This design was run with modified .lib files in place of the original ASAP7 PDK's. Gate delays, capacitances and power were changed (see the excerpt below), so these are not the results of the original ASAP7. The PDK's .lef, .gds and wire RC files are unchanged.

[src/rtl/mem_wb_skid_stage_if.sv]
// mem_wb_skid_stage_if: MEM->WB handshake, payload and write-back bundle
interface mem_wb_skid_stage_if #(
  parameter int DATA_W = 32,
  parameter int REG_AW = 5
);
  logic              flush_i;
  logic              valid_i;
  logic              ready_o;
  logic [1:0]        WB_i;
  logic [DATA_W-1:0] ReadData_i;
  logic [DATA_W-1:0] addr_i;
  logic [REG_AW-1:0] MUX3_i;
  logic              valid_o;
  logic              ready_i;
  logic              RegWrite_o;
  logic              MemToReg_o;
  logic [DATA_W-1:0] ReadData_o;
  logic [DATA_W-1:0] addr_o;
  logic [REG_AW-1:0] MUX3_o;
  logic [DATA_W-1:0] WriteData_o;
  logic [1:0]        count_o;
  modport slave (
    input  flush_i, valid_i, WB_i, ReadData_i, addr_i, MUX3_i, ready_i,
    output ready_o, valid_o, RegWrite_o, MemToReg_o, ReadData_o, addr_o, MUX3_o, WriteData_o, count_o
  );
  modport master (
    output flush_i, valid_i, WB_i, ReadData_i, addr_i, MUX3_i, ready_i,
    input  ready_o, valid_o, RegWrite_o, MemToReg_o, ReadData_o, addr_o, MUX3_o, WriteData_o, count_o
  );
endinterface

[src/rtl/mem_wb_skid_stage.sv]
// mem_wb_skid_stage: MEM/WB pipeline register with 2-entry skid buffer and write-back mux
module mem_wb_skid_stage #(
  parameter int DATA_W      = 32,
  parameter int REG_AW      = 5,
  parameter bit ZERO_SQUASH = 1'b1
) (
  input logic clk_i,
  input logic rst_i,
  mem_wb_skid_stage_if.slave bus
);
  typedef struct packed {
    logic [1:0]        wb;
    logic [DATA_W-1:0] rd;
    logic [DATA_W-1:0] addr;
    logic [REG_AW-1:0] idx;
  } entry_t;
  typedef enum logic [1:0] {EMPTY = 2'd0, ONE = 2'd1, TWO = 2'd2} state_t;
  state_t state;
  entry_t head, skid, in_e;
  logic head_v, acc, rel;
  assign in_e   = '{wb: bus.WB_i, rd: bus.ReadData_i, addr: bus.addr_i, idx: bus.MUX3_i};
  assign head_v = state != EMPTY;
  // ready depends on registered state only, so no ready_i -> ready_o path
  assign bus.ready_o = state != TWO;
  assign acc = bus.valid_i & bus.ready_o;
  assign rel = head_v & bus.ready_i;
  always_ff @(posedge clk_i or posedge rst_i) begin
    if (rst_i) begin
      state <= EMPTY;
      head  <= '0;
      skid  <= '0;
    end else if (bus.flush_i) begin
      state <= EMPTY;
    end else begin
      case (state)
        EMPTY: if (acc) begin
          head  <= in_e;
          state <= ONE;
        end
        ONE: if (acc && rel) head <= in_e;
          else if (acc) begin
            skid  <= in_e;
            state <= TWO;
          end else if (rel) state <= EMPTY;
        TWO: if (rel) begin
          head  <= skid;
          state <= ONE;
        end
        default: state <= EMPTY;
      endcase
    end
  end
  assign bus.valid_o     = head_v;
  assign bus.count_o     = state;
  assign bus.RegWrite_o  = head_v & head.wb[1] & ~(ZERO_SQUASH && head.idx == '0);
  assign bus.MemToReg_o  = head_v & head.wb[0];
  assign bus.ReadData_o  = head.rd;
  assign bus.addr_o      = head.addr;
  assign bus.MUX3_o      = head.idx;
  assign bus.WriteData_o = bus.MemToReg_o ? head.rd : head.addr;
endmodule
[src/flat_wrapper.sv]
// flat-port wrapper written by rule: the top's interface ports become plain ports
module mem_wb_skid_stage_flat 
#(
  parameter int DATA_W      = 32,
  parameter int REG_AW      = 5,
  parameter bit ZERO_SQUASH = 1'b1
)
  (clk_i, rst_i, bus_flush_i, bus_valid_i, bus_WB_i, bus_ReadData_i, bus_addr_i, bus_MUX3_i, bus_ready_i, bus_ready_o, bus_valid_o, bus_RegWrite_o, bus_MemToReg_o, bus_ReadData_o, bus_addr_o, bus_MUX3_o, bus_WriteData_o, bus_count_o);
  mem_wb_skid_stage_if #(.DATA_W(DATA_W), .REG_AW(REG_AW)) bus_i ();
  input logic clk_i;
  input logic rst_i;
  input wire logic [$bits(bus_i.flush_i)-1:0] bus_flush_i;
  input wire logic [$bits(bus_i.valid_i)-1:0] bus_valid_i;
  input wire logic [$bits(bus_i.WB_i)-1:0] bus_WB_i;
  input wire logic [$bits(bus_i.ReadData_i)-1:0] bus_ReadData_i;
  input wire logic [$bits(bus_i.addr_i)-1:0] bus_addr_i;
  input wire logic [$bits(bus_i.MUX3_i)-1:0] bus_MUX3_i;
  input wire logic [$bits(bus_i.ready_i)-1:0] bus_ready_i;
  output wire logic [$bits(bus_i.ready_o)-1:0] bus_ready_o;
  output wire logic [$bits(bus_i.valid_o)-1:0] bus_valid_o;
  output wire logic [$bits(bus_i.RegWrite_o)-1:0] bus_RegWrite_o;
  output wire logic [$bits(bus_i.MemToReg_o)-1:0] bus_MemToReg_o;
  output wire logic [$bits(bus_i.ReadData_o)-1:0] bus_ReadData_o;
  output wire logic [$bits(bus_i.addr_o)-1:0] bus_addr_o;
  output wire logic [$bits(bus_i.MUX3_o)-1:0] bus_MUX3_o;
  output wire logic [$bits(bus_i.WriteData_o)-1:0] bus_WriteData_o;
  output wire logic [$bits(bus_i.count_o)-1:0] bus_count_o;
  assign bus_i.flush_i = bus_flush_i;
  assign bus_i.valid_i = bus_valid_i;
  assign bus_i.WB_i = bus_WB_i;
  assign bus_i.ReadData_i = bus_ReadData_i;
  assign bus_i.addr_i = bus_addr_i;
  assign bus_i.MUX3_i = bus_MUX3_i;
  assign bus_i.ready_i = bus_ready_i;
  assign bus_ready_o = bus_i.ready_o;
  assign bus_valid_o = bus_i.valid_o;
  assign bus_RegWrite_o = bus_i.RegWrite_o;
  assign bus_MemToReg_o = bus_i.MemToReg_o;
  assign bus_ReadData_o = bus_i.ReadData_o;
  assign bus_addr_o = bus_i.addr_o;
  assign bus_MUX3_o = bus_i.MUX3_o;
  assign bus_WriteData_o = bus_i.WriteData_o;
  assign bus_count_o = bus_i.count_o;
  mem_wb_skid_stage #(.DATA_W(DATA_W), .REG_AW(REG_AW), .ZERO_SQUASH(ZERO_SQUASH)) u_core (.clk_i(clk_i), .rst_i(rst_i), .bus(bus_i));
endmodule
[config.mk]
export PLATFORM = asap7
export DESIGN_NAME = mem_wb_skid_stage_flat
export DESIGN_NICKNAME = d
export VERILOG_FILES = /design/src/rtl/mem_wb_skid_stage_if.sv /design/src/rtl/mem_wb_skid_stage.sv /design/src/flat_wrapper.sv
export SDC_FILE = /design/constraint.sdc
export NUM_CORES = 1
export LEC_CHECK = 0
export BC_NLDM_LIB_FILES = /design/modified/asap7sc7p5t_AO_RVT_FF_nldm_211120.lib /design/modified/asap7sc7p5t_INVBUF_RVT_FF_nldm_220122.lib /design/modified/asap7sc7p5t_OA_RVT_FF_nldm_211120.lib /design/modified/asap7sc7p5t_SIMPLE_RVT_FF_nldm_211120.lib /design/modified/asap7sc7p5t_SEQ_RVT_FF_nldm_220123.lib
export BUFFER_PORTS_ARGS = -buffer_cell BUFx4_ASAP7_75t_R
export CORE_ASPECT_RATIO = 1.2
export CORE_MARGIN = 1.5
export CORE_UTILIZATION = 30
export CORNER = BC
export DETAILED_ROUTE_END_ITERATION = 7
export PLACE_DENSITY = 0.55
export SYNTH_ARGS = -nofsm -noshare
export SYNTH_HDL_FRONTEND = slang
export SYNTH_SLANG_ARGS = --single-unit
export TNS_END_PERCENT = 10
[constraint.sdc]
# times in ps, capacitances in fF
create_clock -name clk_i -period 420 [get_ports clk_i]
set_input_delay 84 -clock clk_i [delete_from_list [all_inputs] [get_ports clk_i]]
set_output_delay 84 -clock clk_i [all_outputs]
set_load 0.5 [all_outputs]
[asap7_excerpts/config.mk]
# From asap7/config.mk (excerpt)
# The design's config.mk overrides what is set with ?=.
export DONT_USE_CELLS          = *x1p*_ASAP7* *xp*_ASAP7*
export DONT_USE_CELLS          += SDF* ICG*
export IO_PLACER_H             ?= M4
export IO_PLACER_V             ?= M5
export PLACE_DENSITY ?= 0.60
export MIN_ROUTING_LAYER       ?= M2
export MIN_CLK_ROUTING_LAYER   ?= M4
export MAX_ROUTING_LAYER       ?= M7
[asap7_excerpts/tech.lef]
# From asap7/lef/asap7_tech_1x_201209.lef (excerpt)
LAYER M2
  TYPE ROUTING ;
  DIRECTION HORIZONTAL ;
  WIDTH 0.018 ;
  PITCH 0.045 0.036 ;
END M2
LAYER M3
  TYPE ROUTING ;
  DIRECTION VERTICAL ;
  PITCH 0.036 ;
  WIDTH 0.018 ;
END M3
LAYER M4
  TYPE ROUTING ;
  DIRECTION HORIZONTAL ;
  PITCH 0.048 ;
  WIDTH 0.024 ;
END M4
LAYER M5
  TYPE ROUTING ;
  DIRECTION VERTICAL ;
  PITCH 0.048 ;
  WIDTH 0.024 ;
END M5
LAYER M6
  TYPE ROUTING ;
  DIRECTION HORIZONTAL ;
  PITCH 0.064 ;
  WIDTH 0.032 ;
END M6
LAYER M7
  TYPE ROUTING ;
  DIRECTION VERTICAL ;
  PITCH 0.064 ;
  WIDTH 0.032 ;
  TYPE ROUTING ;
  DIRECTION VERTICAL ;
END M7
# From asap7/lef/asap7sc7p5t_28_R_1x_220121a.lef (excerpt)
SITE asap7sc7p5t
  CLASS CORE ;
  SIZE 0.054 BY 0.270 ;
END asap7sc7p5t
[asap7_excerpts/setRC.tcl]
# From asap7/setRC.tcl (excerpt)
# kohm/um and fF/um, for estimates until the routed wires are extracted.
set_layer_rc -layer M2 -resistance 4.62311E-02 -capacitance 1.84542E-01
set_layer_rc -layer M3 -resistance 3.63251E-02 -capacitance 1.53955E-01
set_layer_rc -layer M4 -resistance 2.03083E-02 -capacitance 1.89434E-01
set_layer_rc -layer M5 -resistance 1.93005E-02 -capacitance 1.71593E-01
set_layer_rc -layer M6 -resistance 1.18619E-02 -capacitance 1.76146E-01
set_layer_rc -layer M7 -resistance 1.25311E-02 -capacitance 1.47030E-01
set_wire_rc -signal -resistance 3.23151E-02 -capacitance 1.73323E-01
set_wire_rc -clock -resistance 5.13971E-02 -capacitance 1.44549E-01
[asap7_excerpts/modified/cells.lib]
/* modified .lib: these are not the original PDK's values */
/* An excerpt, not the whole library; the values are the modified ones that the flow read. It holds,
   for a selection of cell families, the type with the most total area after synthesis of run 1.
   Some cells of the worst setup path after layout of run 1 are included. Delay tables are given for
   some arcs of that path, cut to the rows and columns near its slews and loads. Where several
   tables fit an arc's edges, the slowest sets its delay; tables that set no delay on this path are
   left out. The other tables are samples, cut to their first index points. All files have the units
   and conditions of the first. Other cells, attributes and tables are omitted. */
/* /design/modified/asap7sc7p5t_AO_RVT_FF_nldm_211120.lib (modified) */
library (asap7sc7p5t_AO_RVT_FF_nldm_211120) {
  delay_model : table_lookup;
  capacitive_load_unit (1,ff);
  leakage_power_unit : "1pW";
  time_unit : "1ps";
  voltage_unit : "1V";
  nom_voltage : 0.77;
  lu_table_template (delay_template_7x7_x1) {
    variable_1 : input_net_transition;
    variable_2 : total_output_net_capacitance;
  }
  cell (AOI21x1_ASAP7_75t_R) {
    area : 0.11664;
    leakage_power () {
      value : 123.613;
    }
    pin (Y) {
      direction : output;
      function : "(!A1 * !B) + (!A2 * !B)";
      timing () {
        related_pin : "A2";
        timing_sense : negative_unate;
        timing_type : combinational;
        cell_rise (delay_template_7x7_x1) {
          index_1 ("80, 160");
          index_2 ("11.52, 23.04");
          values ( \
            "52.7429, 82.5106", \
            "66.3428, 100.886" \
          );
        }
      }
    }
    pin (A1) {
      direction : input;
      capacitance : 1.1778;
    }
    pin (A2) {
      direction : input;
      capacitance : 1.03528;
    }
    pin (B) {
      direction : input;
      capacitance : 1.17954;
    }
  }
}
/* /design/modified/asap7sc7p5t_INVBUF_RVT_FF_nldm_220122.lib (modified) */
library (asap7sc7p5t_INVBUF_RVT_FF_nldm_211120) {
  lu_table_template (delay_template_7x7_x1) {
    variable_1 : input_net_transition;
    variable_2 : total_output_net_capacitance;
  }
  power_lut_template (power_template_7x7_x1) {
    variable_1 : input_transition_time;
    variable_2 : total_output_net_capacitance;
  }
  cell (BUFx2_ASAP7_75t_R) {
    area : 0.0729;
    leakage_power () {
      value : 135.687;
    }
    pin (Y) {
      direction : output;
      function : "A";
      internal_power () {
        related_pin : "A";
        rise_power (power_template_7x7_x1) {
          index_1 ("5, 10, 20");
          index_2 ("1.44, 2.88");
          values ( \
            "0.189258, 0.197895", \
            "0.183593, 0.191113", \
            "0.178783, 0.184037" \
          );
        }
      }
    }
    pin (A) {
      direction : input;
      capacitance : 0.611665;
    }
  }
  cell (BUFx3_ASAP7_75t_R) {
    area : 0.08748;
    pin (Y) {
      direction : output;
      function : "A";
      timing () {
        related_pin : "A";
        timing_sense : positive_unate;
        timing_type : combinational;
        cell_rise (delay_template_7x7_x1) {
          index_1 ("80, 160");
          index_2 ("5.76, 11.52, 23.04");
          values ( \
            "18.4761, 21.9172, 28.5114", \
            "22.4361, 25.8692, 32.4188" \
          );
        }
      }
    }
    pin (A) {
      direction : input;
      capacitance : 0.735124;
    }
  }
  cell (BUFx4_ASAP7_75t_R) {
    area : 0.10206;
    pin (Y) {
      direction : output;
      function : "A";
      timing () {
        related_pin : "A";
        timing_sense : positive_unate;
        timing_type : combinational;
        cell_fall (delay_template_7x7_x1) {
          index_1 ("5, 10");
          index_2 ("2.88, 5.76");
          values ( \
            "12.1263, 13.7679", \
            "13.0899, 14.7616" \
          );
        }
      }
    }
    pin (A) {
      direction : input;
      capacitance : 0.616884;
    }
  }
  cell (INVx1_ASAP7_75t_R) {
    area : 0.04374;
    leakage_power () {
      value : 52.5121;
    }
    pin (Y) {
      direction : output;
      function : "!A";
      timing () {
        related_pin : "A";
        timing_sense : negative_unate;
        timing_type : combinational;
        cell_rise (delay_template_7x7_x1) {
          index_1 ("5, 10");
          index_2 ("0.72, 1.44");
          values ( \
            "5.50842, 7.60293", \
            "7.07598, 9.38648" \
          );
        }
      }
    }
    pin (A) {
      direction : input;
      capacitance : 0.663205;
    }
  }
}
/* /design/modified/asap7sc7p5t_OA_RVT_FF_nldm_211120.lib (modified) */
library (asap7sc7p5t_OA_RVT_FF_nldm_211120) {
  lu_table_template (delay_template_7x7_x1) {
    variable_1 : input_net_transition;
    variable_2 : total_output_net_capacitance;
  }
  power_lut_template (power_template_7x7_x1) {
    variable_1 : input_transition_time;
    variable_2 : total_output_net_capacitance;
  }
  cell (OA21x2_ASAP7_75t_R) {
    area : 0.10206;
    leakage_power () {
      value : 196.532;
    }
    pin (Y) {
      direction : output;
      function : "(A1 * B) + (A2 * B)";
      timing () {
        related_pin : "B";
        timing_sense : positive_unate;
        timing_type : combinational;
        when : "(A1 * A2)";
        cell_fall (delay_template_7x7_x1) {
          index_1 ("5, 10, 20");
          index_2 ("1.44, 2.88");
          values ( \
            "7.6053, 8.87648", \
            "8.62247, 9.87791", \
            "10.4875, 11.7657" \
          );
        }
      }
      internal_power () {
        related_pin : "B";
        when : "(!A1 * A2)";
        rise_power (power_template_7x7_x1) {
          index_1 ("5, 10, 20");
          index_2 ("1.44, 2.88");
          values ( \
            "0.190146, 0.198946", \
            "0.184979, 0.193195", \
            "0.180814, 0.186693" \
          );
        }
      }
    }
    pin (A1) {
      direction : input;
      capacitance : 0.531787;
    }
    pin (A2) {
      direction : input;
      capacitance : 0.557701;
    }
    pin (B) {
      direction : input;
      capacitance : 0.547236;
    }
  }
}
/* /design/modified/asap7sc7p5t_SIMPLE_RVT_FF_nldm_211120.lib (modified) */
library (asap7sc7p5t_SIMPLE_RVT_FF_nldm_250407) {
  lu_table_template (delay_template_7x7) {
    variable_1 : input_net_transition;
    variable_2 : total_output_net_capacitance;
  }
  cell (AND3x1_ASAP7_75t_R) {
    area : 0.08748;
    cell_leakage_power : 95.4338;
    leakage_power () {
      value : 95.4338;
    }
    pin (Y) {
      direction : output;
      function : "(A * B * C)";
      timing () {
        related_pin : "A";
        timing_sense : positive_unate;
        timing_type : combinational;
        cell_rise (delay_template_7x7) {
          index_1 ("5, 10");
          index_2 ("0.72, 1.44, 2.88");
          values ( \
            "16.9965, 19.7588, 24.4757", \
            "18.3515, 21.0985, 25.808" \
          );
        }
      }
    }
    pin (A) {
      direction : input;
      capacitance : 0.659855;
    }
    pin (B) {
      direction : input;
      capacitance : 0.618571;
    }
    pin (C) {
      direction : input;
      capacitance : 0.651871;
    }
  }
  cell (NAND2x1_ASAP7_75t_R) {
    area : 0.08748;
    cell_leakage_power : 124.139;
    leakage_power () {
      value : 124.139;
    }
    pin (Y) {
      direction : output;
      function : "(!A) + (!B)";
      timing () {
        related_pin : "B";
        timing_sense : negative_unate;
        timing_type : combinational;
        cell_fall (delay_template_7x7) {
          index_1 ("10, 20, 40, 80");
          index_2 ("0.72, 1.44, 2.88");
          values ( \
            "4.41237, 5.71326, 7.85714", \
            "5.34379, 7.07066, 9.8149", \
            "6.39983, 8.71731, 12.3473", \
            "7.4496, 10.4435, 15.3122" \
          );
        }
      }
    }
    pin (A) {
      direction : input;
      capacitance : 1.26241;
    }
    pin (B) {
      direction : input;
      capacitance : 1.26424;
    }
  }
  cell (NOR2x2_ASAP7_75t_R) {
    area : 0.1458;
    cell_leakage_power : 244.05;
    leakage_power () {
      value : 244.05;
    }
    pin (Y) {
      direction : output;
      function : "(!A * !B)";
      timing () {
        related_pin : "A";
        timing_sense : negative_unate;
        timing_type : combinational;
        cell_rise (delay_template_7x7) {
          index_1 ("5, 10, 20");
          index_2 ("1.44, 2.88");
          values ( \
            "5.80524, 7.44421", \
            "6.82677, 8.52278", \
            "8.14586, 10.1746" \
          );
        }
      }
    }
    pin (A) {
      direction : input;
      capacitance : 2.27697;
    }
    pin (B) {
      direction : input;
      capacitance : 2.40471;
    }
  }
  cell (OR4x1_ASAP7_75t_R) {
    area : 0.10206;
    cell_leakage_power : 119.508;
    leakage_power () {
      value : 119.508;
    }
    pin (Y) {
      direction : output;
      function : "(A) + (B) + (C) + (D)";
      timing () {
        related_pin : "A";
        timing_sense : positive_unate;
        timing_type : combinational;
        cell_rise (delay_template_7x7) {
          index_1 ("5, 10, 20");
          index_2 ("0.72, 1.44, 2.88");
          values ( \
            "6.94768, 8.38219, 11.0725", \
            "7.94038, 9.37662, 12.0748", \
            "9.30879, 10.7737, 13.4948" \
          );
        }
      }
    }
    pin (A) {
      direction : input;
      capacitance : 0.505836;
    }
    pin (B) {
      direction : input;
      capacitance : 0.472507;
    }
    pin (C) {
      direction : input;
      capacitance : 0.471497;
    }
    pin (D) {
      direction : input;
      capacitance : 0.485441;
    }
  }
  cell (TIEHIx1_ASAP7_75t_R) {
    area : 0.04374;
    cell_leakage_power : 1.27997;
    leakage_power () {
      value : 1.27997;
    }
    pin (H) {
      direction : output;
      function : "1";
    }
  }
}
/* /design/modified/asap7sc7p5t_SEQ_RVT_FF_nldm_220123.lib (modified) */
library (asap7sc7p5t_SEQ_RVT_FF_nldm_220123) {
  lu_table_template (delay_template_7x7) {
    variable_1 : input_net_transition;
    variable_2 : total_output_net_capacitance;
  }
  power_lut_template (passive_power_template_7x1) {
    variable_1 : input_transition_time;
  }
  cell (DFFASRHQNx1_ASAP7_75t_R) {
    area : 0.37908;
    leakage_power () {
      value : 295.54;
    }
    pin (QN) {
      direction : output;
      function : "IQN";
      timing () {
        related_pin : "CLK";
        timing_sense : non_unate;
        timing_type : rising_edge;
        cell_fall (delay_template_7x7) {
          index_1 ("5, 10");
          index_2 ("23.04, 46.08");
          values ( \
            "62.7848, 96.5494", \
            "63.7365, 97.4887" \
          );
        }
      }
    }
    pin (CLK) {
      direction : input;
      capacitance : 0.588688;
      internal_power () {
        when : "(!D * !RESETN * !SETN * !QN)";
        rise_power (passive_power_template_7x1) {
          index_1 ("5, 10, 20");
          values ( \
            "0.36795, 0.362626, 0.357469" \
          );
        }
      }
    }
    pin (D) {
      direction : input;
      capacitance : 0.729412;
    }
    pin (RESETN) {
      direction : input;
      capacitance : 0.939404;
    }
    pin (SETN) {
      direction : input;
      capacitance : 1.36242;
    }
    ff (IQN,IQNN) {
      clear : "!SETN";
      clocked_on : "CLK";
      next_state : "!D";
      preset : "!RESETN";
    }
  }
}
The following results are with the modified .lib, not the original.
; ---- Use of the excerpt's cells after synthesis of run 1
[synth_cells_by_type]
columns = lib_cell, n, area_um2
row1 = DFFASRHQNx1, 144, 54.588
row2 = OA21x2, 174, 17.758
row3 = BUFx2, 131, 9.550
row4 = NAND2x1, 108, 9.448
row5 = AOI21x1, 74, 8.631
row6 = INVx1, 144, 6.299
row7 = AND3x1, 71, 6.211
row8 = OR4x1, 2, 0.204
row9 = BUFx3, 2, 0.175
row10 = NOR2x2, 1, 0.146
row11 = TIEHIx1, 1, 0.044
row12 = other types (7), 86, 8.077
row13 = total, 938, 121.131

; ---- Worst setup path after layout of run 1, arc by arc
; With extracted wires. A load is pins plus wire; the timer also models wire resistance, so a delay can differ from the table's value at that load.
[layout_path_start]
path_type = register -> output
launch_clock_arrival_ps = 39.5
[layout_path_arcs]
columns = lib_cell, arc, edge_in_out, wire_delay_in_ps, input_transition_ps, load_fF, arc_delay_ps, out_arrival_ps
row1 = DFFASRHQNx1, CLK -> QN, rise -> fall, 0.0, 6.4, 25.11, 60.7, 100.2
row2 = AOI21x1, A2 -> Y, fall -> rise, 11.4, 97.1, 20.49, 77.0, 188.6
row3 = BUFx3, A -> Y, rise -> rise, 6.8, 139.1, 14.13, 25.7, 221.1
row4 = NAND2x1, B -> Y, rise -> fall, 1.4, 22.6, 0.70, 5.4, 227.9
row5 = OA21x2, B -> Y, fall -> fall, 0.1, 6.8, 0.69, 7.3, 235.3
row6 = BUFx4, A -> Y, fall -> fall, 0.1, 3.8, 0.75, 10.7, 246.0
[layout_capture]
t_arrival_ps = 246.1
required_time_ps = 336.0
setup_slack_ps = 89.9

The following results are with the modified .lib, not the original.
==> results of run 1 <==
-- power breakdown --
group          internal, W  switching [W]
sequential        0.000708      0.0000988
combinational     0.000299       0.000222
clock             0.000472       0.000281
-- cells in the mapped netlist --
cell / instances
OA21x2: 174
DFFASRHQNx1: 144
INVx1: 144
BUFx2: 131
NAND2x1: 108
AOI21x1: 74
AO21x1: 73
AND3x1: 71
BUFx6f: 7
BUFx3: 2
OA211x2: 2
OR4x1: 2
AND2x2: 1
AOI211x1: 1
NOR2x2: 1
OR2x2: 1
OR3x1: 1
TIEHIx1: 1
-- worst max-delay path by stage --
stage	slack (ps)	cells after the start	end	from
2_1_floorplan	161	1	u_core.bus.MUX3_o[0]$_DFFE_PP0P_	rst_i
3_3_place_gp	136	5	bus_WriteData_o[13]	u_core.bus.count_o[0]$_DFFE_PP0P_
3_5_place_dp	134	5	bus_WriteData_o[12]	u_core.bus.count_o[0]$_DFFE_PP0P_
4_1_cts	90	5	bus_WriteData_o[1]	u_core.bus.count_o[0]$_DFFE_PP0P_
5_1_grt	77	5	bus_WriteData_o[12]	u_core.bus.count_o[0]$_DFFE_PP0P_
6_report	90	5	bus_WriteData_o[12]	u_core.bus.count_o[0]$_DFFE_PP0P_
-- cell families (layout without fill, tap and decap cells) --
group | after synthesis | in the layout | synth area share, %
compound gates | 324 | 324 | 27.4
buf+inv | 284 | 374 | 14.1
simple gates | 185 | 185 | 13.4
flops | 144 | 144 | 45.1
other cells | 1 | 144 | 0.0361
-- routing by layer --
metal / track usage [%] / vias up / wire (um)
M6: 0 / 0 / 0
M3: 14.5 / 415 / 1540
M5: 3.31 / 2 / 201
M4: 2.56 / 128 / 234
M1: - / 3239 / -
M7: 0 / - / 0
M2: 14.9 / 4876 / 1170
-- area by class of cell --
cell class	instances	area, um2	share of cell area, %
sequential	144	54.6	36.3
clock buffer	23	7.93	5.27
multi-input combinational	509	49.5	32.9
tap	162	4.72	3.14
inverter	144	6.36	4.23
timing repair buffer	198	20.3	13.5
tie	144	6.30	4.19
clock inverter	9	0.758	0.504
-- sequential cells by signal, summed over array words and instances, names as in the netlist --
signal / cells
u_core.head: 2
u_core.bus.ReadData_o: 32
u_core.bus.count_o: 2
u_core.bus.MUX3_o: 5
u_core.bus.addr_o: 32
u_core.skid: 71
-- tightest hold or removal path, cell delays in order (launching register included) --
cell	delay, ps
DFFASRHQNx1	26
NAND2x1	5
OA21x2	7
-- through the flow --
step                std cells  setup WS, ps  util (%)  cell area [um2]  hold slack (ps)
floorplan                1081           161         -              127             28.7
finish                   1333          89.9      37.6              150             29.6
global placement         1301           136      35.4              142             29.5
CTS                      1333          89.8      37.6              150             29.7
detailed placement       1301           134      35.4              142             29.4
global route             1333          77.5      37.6              150             30.5
==> results by group, run 1 <==
Outcome
  • Outcome: finished, final reports clean

Floorplan
  • Ports: 183
  • Initial Util: 30.3%
  • Core Area: 400 um2
  • DIE AREA: 534 um2
  • Die X-Extent: 21.3 um
  • # rows: 81
  • Die height: 25.0 um

Global routing
  • Largest net degree at the start of global routing: 76
  • First-pass GRT wire length: 4770 um
  • Total grt overflow: 0
  • Vias in the first global route: 8155
  • GRT Total Usage: 7.18%

Worst hold path
  • Min-delay src: u_core.skid[68]$_DFFE_PP0P_
  • Worst hold path type: reg -> reg
  • WHS Endpoint: u_core.skid[68]$_DFFE_PP0P_
  • Hold depth: 2

Run
  • Max-cap violations: 0

Final layout
  • Share of layout cells above drive strength 1: 35.2%
  • Fin nets: 1234
  • Number of diodes: 0
  • Commonest non-fill, non-tap cells in the layout: BUFx4, OA21x2, DFFASRHQNx1, TIEHIx1, INVx1
  • Area growth syn-to-layout: 24.2%
  • Fillers: 2013
  • Most common cell after layout, fill and taps aside: BUFx4

Clock tree
  • CTS Buf Count: 17
  • Clock slew at reported path FFs: 7 ps
  • Clk sinks: 144
  • Hold-fix buffers at CTS: 0
  • Setup Fix Bufs, Post-CTS: 0
  • CTS tree: done
  • Clk root buf: BUFx8
  • H-tree depth: 4
  • CTS max path bufs: 2
  • Post_cts resized: 0
  • Skew-Pair Late Insertion Delay: 40 ps

Place
  • Dpl hpwl: 2140 um
  • Placer congestion estimate: 0.536
  • I/O Buffers: 182

Yosys
  • Synthesized netlist cell count: 938
  • Biggest area consumer among synthesized cells: DFFASRHQNx1
  • Synth Warn #: 1
  • Synth Register Bits: 144
  • Top cell type's share of synthesized area: 45.1%
  • Synth area leaders: DFFASRHQNx1, OA21x2, BUFx2
  • Sequential share of the synthesized area: 45.1%
  • Synthesized area: 121 um2
  • Distinct cell type count after synthesis: 18
  • Avg Synthesized Cell Area: 0.129 um2

Power and ir drop
  • PwrDens: 13800 nW/um2
  • Pwr Total: 0.00208 W
  • LEAKAGE: 128 nW
  • Worst vdd rail ir drop: 4.82 mV

Drt
  • Routed len/inst: 2.36 um
  • Routed Antenna Nets: 0
  • Via count: 8660
  • Final wirelength: 3140 um
  • Initial DRC Count: 148
  • Vias per inst: 6.50
  • 1st-pass router iterations: 3
  • # DRC: 0

Timing
  • Final Critical Period: 330 ps
  • Period utilisation layout: 78.6%
  • Final-report setup violation count: 0
  • RSZ-0062 raised after global routing: no
  • Highest clock rate: 3030 MHz
  • Max-slew violations: 0
  • Worst-Margin Slew: 203 ps
  • Slew HR: 36.5%
  • Setup TNS: 0 ps
  • Final Hold Fails: 0
  • Worst Skew: 4.77 ps

Setup path
  • Critical-path cell list: AOI21x1 > BUFx3 > NAND2x1 > OA21x2 > BUFx4
  • Startpoint Class: register
  • FF-to-FF End: u_core.bus.addr_o[17]$_DFFE_PP0P_
  • Critical path peak fanout: 31
  • R2R depth: 5
  • Slowest stage cell, crit path: AOI21x1
  • CP max stage delay: 77 ps
  • WS Path Type: reg -> out
  • Worst path arrival time: 246 ps
  • Worst Path Buf+Inv: 2
  • FF-to-FF Start: u_core.bus.count_o[0]$_DFFE_PP0P_
  • Flop-to-flop setup slack: 188 ps
  • Worst EP required: 336 ps
  • CP top delay family: compound AO/OA/AOI/OAI gates
  • Nature of the critical path endpoint: output port
No activity file was read; power rests on OpenSTA's default activity.
==> run 2, diff against run 1 <==
--- a/config.mk
+++ b/config.mk
@@ -5,6 +5,7 @@
 export SDC_FILE = /design/constraint.sdc
 export NUM_CORES = 1
 export LEC_CHECK = 0
+export ABC_AREA = 1
 export BC_NLDM_LIB_FILES = /design/modified/asap7sc7p5t_AO_RVT_FF_nldm_211120.lib /design/modified/asap7sc7p5t_INVBUF_RVT_FF_nldm_220122.lib /design/modified/asap7sc7p5t_OA_RVT_FF_nldm_211120.lib /design/modified/asap7sc7p5t_SIMPLE_RVT_FF_nldm_211120.lib /design/modified/asap7sc7p5t_SEQ_RVT_FF_nldm_220123.lib
 export BUFFER_PORTS_ARGS = -buffer_cell BUFx4_ASAP7_75t_R
 export CORE_ASPECT_RATIO = 1.2
==> constraint.sdc (replaced) <==
# times in ps, capacitances in fF
create_clock -name clk_i -period 275 [get_ports clk_i]
set_input_delay 55 -clock clk_i [delete_from_list [all_inputs] [get_ports clk_i]]
set_output_delay 55 -clock clk_i [all_outputs]
set_load 0.5 [all_outputs]
The following results are with the modified .lib, not the original.
==> run 2 against run 1 <==
Against the previous run:
- final cell count is 7.3% higher
- clock power is 50% higher
- combinational power is 76% higher
- clock skew is 0.14 ps lower
- hold slack worse by 2.3 ps
- critical path type unchanged
- global-route usage hardly changed
- synthesized cell count is 8.5% higher
- register-to-register slack worse by 110 ps
==> results by group, run 2 <==
Final layout
  • Number of diodes: 0
  • Max reg flops: 71
  • Area growth syn-to-layout: 22.6%
  • Share of layout cells above drive strength 1: 25.8%
  • Commonest non-fill, non-tap cells in the layout: OAI21x1, INVx1, BUFx4, DFFASRHQNx1, TIEHIx1
  • Fillers: 2144
  • Post-Layout Cell Count: 1430
  • Most common cell after layout, fill and taps aside: OAI21x1
  • Fin nets: 1325
  • Largest Register: u_core.skid

Drt
  • Routed Antenna Nets: 0
  • Via count: 8947
  • WL M2: 1240 um
  • M3 wire length: 1700 um
  • Routed len/inst: 2.34 um
  • Vias per inst: 6.26
  • 1st-pass router iterations: 3
  • # DRC: 0
  • Initial DRC Count: 104
  • Final wirelength: 3350 um
  • M4 wire len: 290 um

Clock tree
  • H-tree depth: 4
  • Skew-Pair Late Insertion Delay: 41 ps
  • Hold-fix buffers at CTS: 0
  • Post_cts resized: 0
  • CTS Buf Count: 17
  • CTS max path bufs: 2
  • Clk sinks: 144
  • Setup Fix Bufs, Post-CTS: 0
  • Clock slew at reported path FFs: 8 ps
  • CTS tree: done
  • Clk root buf: BUFx8

Timing
  • Final Hold Fails: 0
  • Worst-Margin Slew: 142 ps
  • Period utilisation layout: 91.7%
  • Final Critical Period: 252 ps
  • Max-slew violations: 0
  • Highest clock rate: 3960 MHz
  • RSZ-0062 raised after global routing: no
  • Setup TNS: 0 ps
  • Slew HR: 55.6%
  • Final-report setup violation count: 0
  • Worst Skew: 4.63 ps

Setup path
  • WS Path Type: reg -> out
  • Worst EP required: 220 ps
  • FF-to-FF End: u_core.bus.addr_o[1]$_DFFE_PP0P_
  • Worst path arrival time: 197 ps
  • Worst Path Buf+Inv: 2
  • Critical-path cell list: NAND2x2 > NAND2x1 > BUFx3 > NOR2x1 > AO21x1 > BUFx4
  • Flop-to-flop setup slack: 82 ps
  • Slowest stage cell, crit path: DFFASRHQNx1
  • R2R depth: 6
  • CP max stage delay: 45 ps
  • Nature of the critical path endpoint: output port
  • FF-to-FF Start: u_core.bus.count_o[1]$_DFFE_PP0P_
  • Startpoint Class: register
  • Critical path peak fanout: 22
  • CP top delay family: simple AND/OR/NAND/NOR gates

Worst hold path
  • Worst hold path type: in -> reg
  • Hold depth: 3
  • WHS Endpoint: u_core.skid[10]$_DFFE_PP0P_
  • Min-delay src: bus_addr_i[5]

Global routing
  • Largest net degree at the start of global routing: 72
  • First-pass GRT wire length: 5030 um
  • Vias in the first global route: 8316
  • Total grt overflow: 0
  • GRT Total Usage: 7.23%

Yosys
  • Main synth FF type: DFFASRHQNx1
  • Sequential share of the synthesized area: 41.5%
  • Synthesized area: 131 um2
  • Most common cell in the netlist: OAI21x1
  • Biggest area consumer among synthesized cells: DFFASRHQNx1
  • Leading cell types by count after synthesis: OAI21x1, INVx1, DFFASRHQNx1
  • Synth area leaders: DFFASRHQNx1, OAI21x1, INVx1
  • Synth Warn #: 1
  • Synthesized netlist cell count: 1018
  • Distinct cell type count after synthesis: 23
  • Synth Register Bits: 144
  • Post-synth ARST share: 100%
  • Avg Synthesized Cell Area: 0.129 um2
  • Top cell type's share of synthesized area: 41.5%

Power and ir drop
  • LEAKAGE: 119 nW
  • Part of the power in the clock network: 36.4%
  • Pwr Total: 0.00310 W
  • Switching pwr: 0.00104 W
  • Register share of total power: 34.0%
  • Switching Share: 33.4%
  • Internal power: 0.00207 W
  • Combinational power share: 29.6%
  • PwrDens: 19300 nW/um2
  • Worst vdd rail ir drop: 6.44 mV

Run
  • Max-cap violations: 0

Floorplan
  • DIE AREA: 573 um2
  • # rows: 84
  • Die X-Extent: 22.1 um
  • Ports: 183
  • Core Area: 432 um2
  • Initial Util: 30.4%
  • Die height: 25.9 um

Place
  • Placer congestion estimate: 0.534
  • Dpl hpwl: 2480 um
  • Placed instance count: 1398
  • I/O Buffers: 182

Outcome
  • Outcome: finished, final reports clean
-- run 2: changes by cell type in the layout (fill, tap and decap cells not counted), moves of 8 or more --
| cell | previous run | this run |
|---|---|---|
| OA21x2 | 174 | 72 |
| INVx1 | 142 | 218 |
| AO21x1 | 73 | 32 |
| BUFx6f | 5 | 13 |
| NAND2x1 | 108 | 74 |
| OAI21x1 | 0 | 286 |
| NOR2x1 | 0 | 33 |
| AOI21x1 | 74 | 1 |
| AND3x1 | 71 | 0 |
-- run 2: worst max path at each step --
stage	startpoint	end	slack (ps)	depth (start not counted)
after detailed placement	u_core.bus.count_o[1]$_DFFE_PP0P_	bus_WriteData_o[19]	61	6
final	u_core.bus.count_o[1]$_DFFE_PP0P_	bus_WriteData_o[20]	23	6
after floorplan	rst_i	u_core.bus.MUX3_o[0]$_DFFE_PP0P_	45	1
after CTS	u_core.bus.count_o[1]$_DFFE_PP0P_	bus_WriteData_o[19]	20	6
after global placement	u_core.bus.count_o[1]$_DFFE_PP0P_	bus_WriteData_o[16]	62	6
after global routing	u_core.bus.count_o[1]$_DFFE_PP0P_	bus_WriteData_o[18]	11	6
-- run 2: per-stage QoR --
step | hold slack [ps] | worst slack, ps | utilization, % | cell area [um2]
after floorplan | 27.8 | 44.9 | - | 138
after global placement | 29.0 | 62.5 | 35.3 | 152
after detailed placement | 29.2 | 61.4 | 35.3 | 152
after CTS | 24.2 | 20.1 | 37.3 | 161
after global routing | 25.8 | 10.8 | 37.3 | 161
final | 27.3 | 22.7 | 37.3 | 161
-- run 2: power groups by stage --
| stage | clock network [W] | logic, W | registers [W] |
|---|---|---|---|
| 6_report | 0.00113 | 0.000919 | 0.00105 |
| 5_1_grt | 0.00117 | 0.000983 | 0.00106 |
| 3_3_place_gp | 0 | 0.000929 | 0.00107 |
| 4_1_cts | 0.00115 | 0.000937 | 0.00106 |
| 2_1_floorplan | 0 | 0.000694 | 0.00105 |
| 3_5_place_dp | 0 | 0.000935 | 0.00106 |
-- run 2: cell type report --
cell class                 count  area, um2  share of cell area [%]
sequential                   144       54.6                    33.9
tie                          144       6.30                    3.91
inverter                     221       9.91                    6.15
clock inverter                 7      0.889                   0.552
clock buffer                  25       7.80                    4.84
multi-input combinational    512       55.1                    34.2
timing repair buffer         209       21.7                    13.5
tap                          168       4.90                    3.04
-- run 2: worst reg2reg max path, stage by stage (launching register included) --
cell and delay [ps]:
DFFASRHQNx1 45, INVx8 13, NAND2x2 27, OAI22x1 11, OR3x2 29, BUFx6f 18
OAI21x1 39
-- run 2: cell families (layout without fill, tap and decap cells) --
family	after synthesis	count (layout)	synth area share, %
compound gates	394	394	33.5
other cells	1	144	0.0333
buf+inv	361	462	16.7
flops	144	144	41.5
simple gates	118	118	8.20
-- run 2: per-layer routing --
metal | up-vias | global-route usage, % | share of wire, %
M1 | 3431 | - | -
M2 | 5001 | 15.2 | 37
M3 | 419 | 14.8 | 51
M4 | 96 | 2.87 | 8.6
M5 | 0 | 2.33 | 3.7
M6 | 0 | 0 | 0
M7 | - | 0 | 0
==> run 3, diff against run 2 <==
--- a/config.mk
+++ b/config.mk
@@ -8,12 +8,15 @@
 export ABC_AREA = 1
 export BC_NLDM_LIB_FILES = /design/modified/asap7sc7p5t_AO_RVT_FF_nldm_211120.lib /design/modified/asap7sc7p5t_INVBUF_RVT_FF_nldm_220122.lib /design/modified/asap7sc7p5t_OA_RVT_FF_nldm_211120.lib /design/modified/asap7sc7p5t_SIMPLE_RVT_FF_nldm_211120.lib /design/modified/asap7sc7p5t_SEQ_RVT_FF_nldm_220123.lib
 export BUFFER_PORTS_ARGS = -buffer_cell BUFx4_ASAP7_75t_R
+export CELL_PAD_IN_SITES_DETAIL_PLACEMENT = 0
+export CELL_PAD_IN_SITES_GLOBAL_PLACEMENT = 1
 export CORE_ASPECT_RATIO = 1.2
 export CORE_MARGIN = 1.5
 export CORE_UTILIZATION = 30
 export CORNER = BC
+export CTS_CLUSTER_SIZE = 14
 export DETAILED_ROUTE_END_ITERATION = 7
-export PLACE_DENSITY = 0.55
+export PLACE_DENSITY = 0.63
 export SYNTH_ARGS = -nofsm -noshare
 export SYNTH_HDL_FRONTEND = slang
 export SYNTH_SLANG_ARGS = --single-unit
==> constraint.sdc (replaced) <==
# times in ps, capacitances in fF
create_clock -name clk_i -period 240 [get_ports clk_i]
set_input_delay 48 -clock clk_i [delete_from_list [all_inputs] [get_ports clk_i]]
set_output_delay 48 -clock clk_i [all_outputs]
set_load 0.5 [all_outputs]
The following results are with the modified .lib, not the original.
==> run 3 against run 2 <==
Against the previous run:
- die area stayed put
- wire length rose by 3.1%
- final cell count rose by 0.21%
- first-iteration DRC count up 70%
==> results by group, run 3 (synthesis results as in run 2) <==
Floorplan
  • Core Area: 432 um2
  • Initial Util: 30.4%
  • # rows: 84
  • Die X-Extent: 22.1 um
  • Die height: 25.9 um
  • DIE AREA: 573 um2
  • Ports: 183

Clock tree
  • CTS Buf Count: 17
  • Clk sinks: 144
  • H-tree depth: 4
  • Clock slew at reported path FFs: 10 ps
  • CTS tree: done
  • Skew-Pair Late Insertion Delay: 42 ps
  • CTS max path bufs: 2
  • Clk root buf: BUFx8

Power and ir drop
  • Register share of total power: 36.1%
  • Switching pwr: 0.00115 W
  • PwrDens: 20900 nW/um2
  • Part of the power in the clock network: 32.4%
  • Combinational power share: 31.5%
  • Internal power: 0.00220 W
  • Switching Share: 34.2%
  • LEAKAGE: 118 nW
  • Worst vdd rail ir drop: 8.07 mV

Final layout
  • Largest Register: u_core.skid
  • Number of diodes: 0
  • Fin nets: 1330
  • Commonest non-fill, non-tap cells in the layout: OAI21x1, INVx1, BUFx4, DFFASRHQNx1, TIEHIx1
  • Seq. cell area: 54.6 um2
  • Max reg flops: 71
  • Most common cell after layout, fill and taps aside: OAI21x1
  • Final Cell Area: 160 um2
  • Area growth syn-to-layout: 21.6%
  • Share of layout cells above drive strength 1: 26.0%
  • Area of the multi-input gates: 55.1 um2
  • Fillers: 2204

Place
  • Dpl hpwl: 2520 um
  • Placed standard-cell area: 153 um2
  • I/O Buffers: 182
  • Dpl ws: 46.9 ps
  • Placer congestion estimate: 0.539

Timing
  • Worst-Margin Slew: 144 ps
  • Slew HR: 54.9%
  • Setup TNS: 0 ps
  • Worst Skew: 5.44 ps
  • RSZ-0062 raised after global routing: no
  • Period utilisation layout: 95.9%
  • Max-slew violations: 0
  • Highest clock rate: 4340 MHz
  • Final-report setup violation count: 0
  • Fin Hold WS: 19.5 ps
  • Final Hold Fails: 0
  • Final setup margin: 9.79 ps
  • Final Critical Period: 230 ps

Setup path
  • Worst path arrival time: 182 ps
  • Slowest stage cell, crit path: DFFASRHQNx1
  • Critical path peak fanout: 25
  • Startpoint Class: register
  • Worst EP required: 192 ps
  • Flop-to-flop setup slack: 69 ps
  • CP max stage delay: 24 ps
  • Critical-path cell list: BUFx3 > NAND2x2 > NAND2x2 > BUFx3 > NOR2x1 > AO21x1 > BUFx4
  • WS Path Type: reg -> out
  • Nature of the critical path endpoint: output port

Outcome
  • Outcome: finished, final reports clean

Drt
  • Vias per inst: 6.31
  • 1st-pass router iterations: 4
  • Routed len/inst: 2.41 um
  • # DRC: 0
  • Via count: 9049
  • Routed Antenna Nets: 0
  • Initial DRC Count: 177
  • Final wirelength: 3460 um

Global routing
  • Global-route track usage on M2: 16.1%
  • M3 GRT Util: 15.0%
  • GRT Total Usage: 7.43%
  • Vias in the first global route: 8426
  • Largest net degree at the start of global routing: 72
  • GR Layer Usage M4: 2.60%
  • First-pass GRT wire length: 5160 um
  • GRT busiest layer: M2
  • Total grt overflow: 0

Run
  • Max-cap violations: 0

Worst hold path
  • Worst hold path type: in -> reg
==> run 3: cell count changes in the layout (fill, tap and decap cells not counted), sizes merged <==
cell	delta
CKINVDC	-1
BUF	+6
INV	-2
==> run 3: per-layer routing <==
metal,routed length (um),vias up
M7,0,-
M6,0,0
M5,150,0
M4,247,109
M3,1720,380
M2,1340,5122
M1,-,3438
==> run 3: per-stage QoR <==
step           cells  utilization (%)  power (W)
6_report        1433             37.0    0.00335
3_3_place_gp    1401             35.4    0.00228
3_5_place_dp    1401             35.4    0.00229
2_1_floorplan   1161                -    0.00200
4_1_cts         1431             36.9    0.00339
5_1_grt         1433             37.0    0.00348
==> run 3: final timing paths <==
| path | startpoint | end | cells after the start |
|---|---|---|---|
| setup / recovery | u_core.bus.count_o[0]$_DFFE_PP0P_ | bus_WriteData_o[9] | 7 |
| hold / removal | bus_addr_i[28] | u_core.skid[33]$_DFFE_PP0P_ | 3 |
| setup reg to reg | u_core.bus.count_o[1]$_DFFE_PP0P_ | u_core.bus.addr_o[22]$_DFFE_PP0P_ | 6 |
| hold reg to reg | u_core.skid[47]$_DFFE_PP0P_ | u_core.bus.ReadData_o[10]$_DFFE_PP0P_ | 2 |
| max in group asynchronous | rst_i | u_core.bus.ReadData_o[31]$_DFFE_PP0P_ | 3 |
| min in group asynchronous | rst_i | u_core.bus.ReadData_o[16]$_DFFE_PP0P_ | 2 |
==> run 3: final cells by class <==
| cell class | count | area share (%) |
|---|---|---|
| Timing Repair Buffer | 214 | 13.9 |
| Inverter | 221 | 6.20 |
| Clock buffer | 26 | 4.04 |
| Multi-Input combinational cell | 512 | 34.5 |
| Tap cell | 168 | 3.06 |
| Sequential cell | 144 | 34.1 |
| Clock inverter | 4 | 0.219 |
| Tie cell | 144 | 3.94 |
==> run 3: timing repair <==
action / 4_1_cts / 5_1_grt
gates resized for setup: 0 / 1
hold buffers: 0 / 0
setup buffers: 0 / 2
endpoints found under the setup margin: 0 / 9
==> run 3: power groups by stage <==
stage               registers (W)  logic (W)  clock network [W]
floorplan                 0.00120   0.000795                  0
global placement          0.00122    0.00106                  0
detailed placement        0.00122    0.00107                  0
CTS                       0.00121    0.00107            0.00110
global route              0.00122    0.00113            0.00113
finish                    0.00121    0.00106            0.00108
==> run 3: critical path: cells and delay by family, from the launching register on <==
family / cells / cell delay, ps
AOI/OAI and AO/OA: 1 / 17
buffers and inverters: 3 / 43
DFF: 1 / 24
and+or+nand+nor: 3 / 34
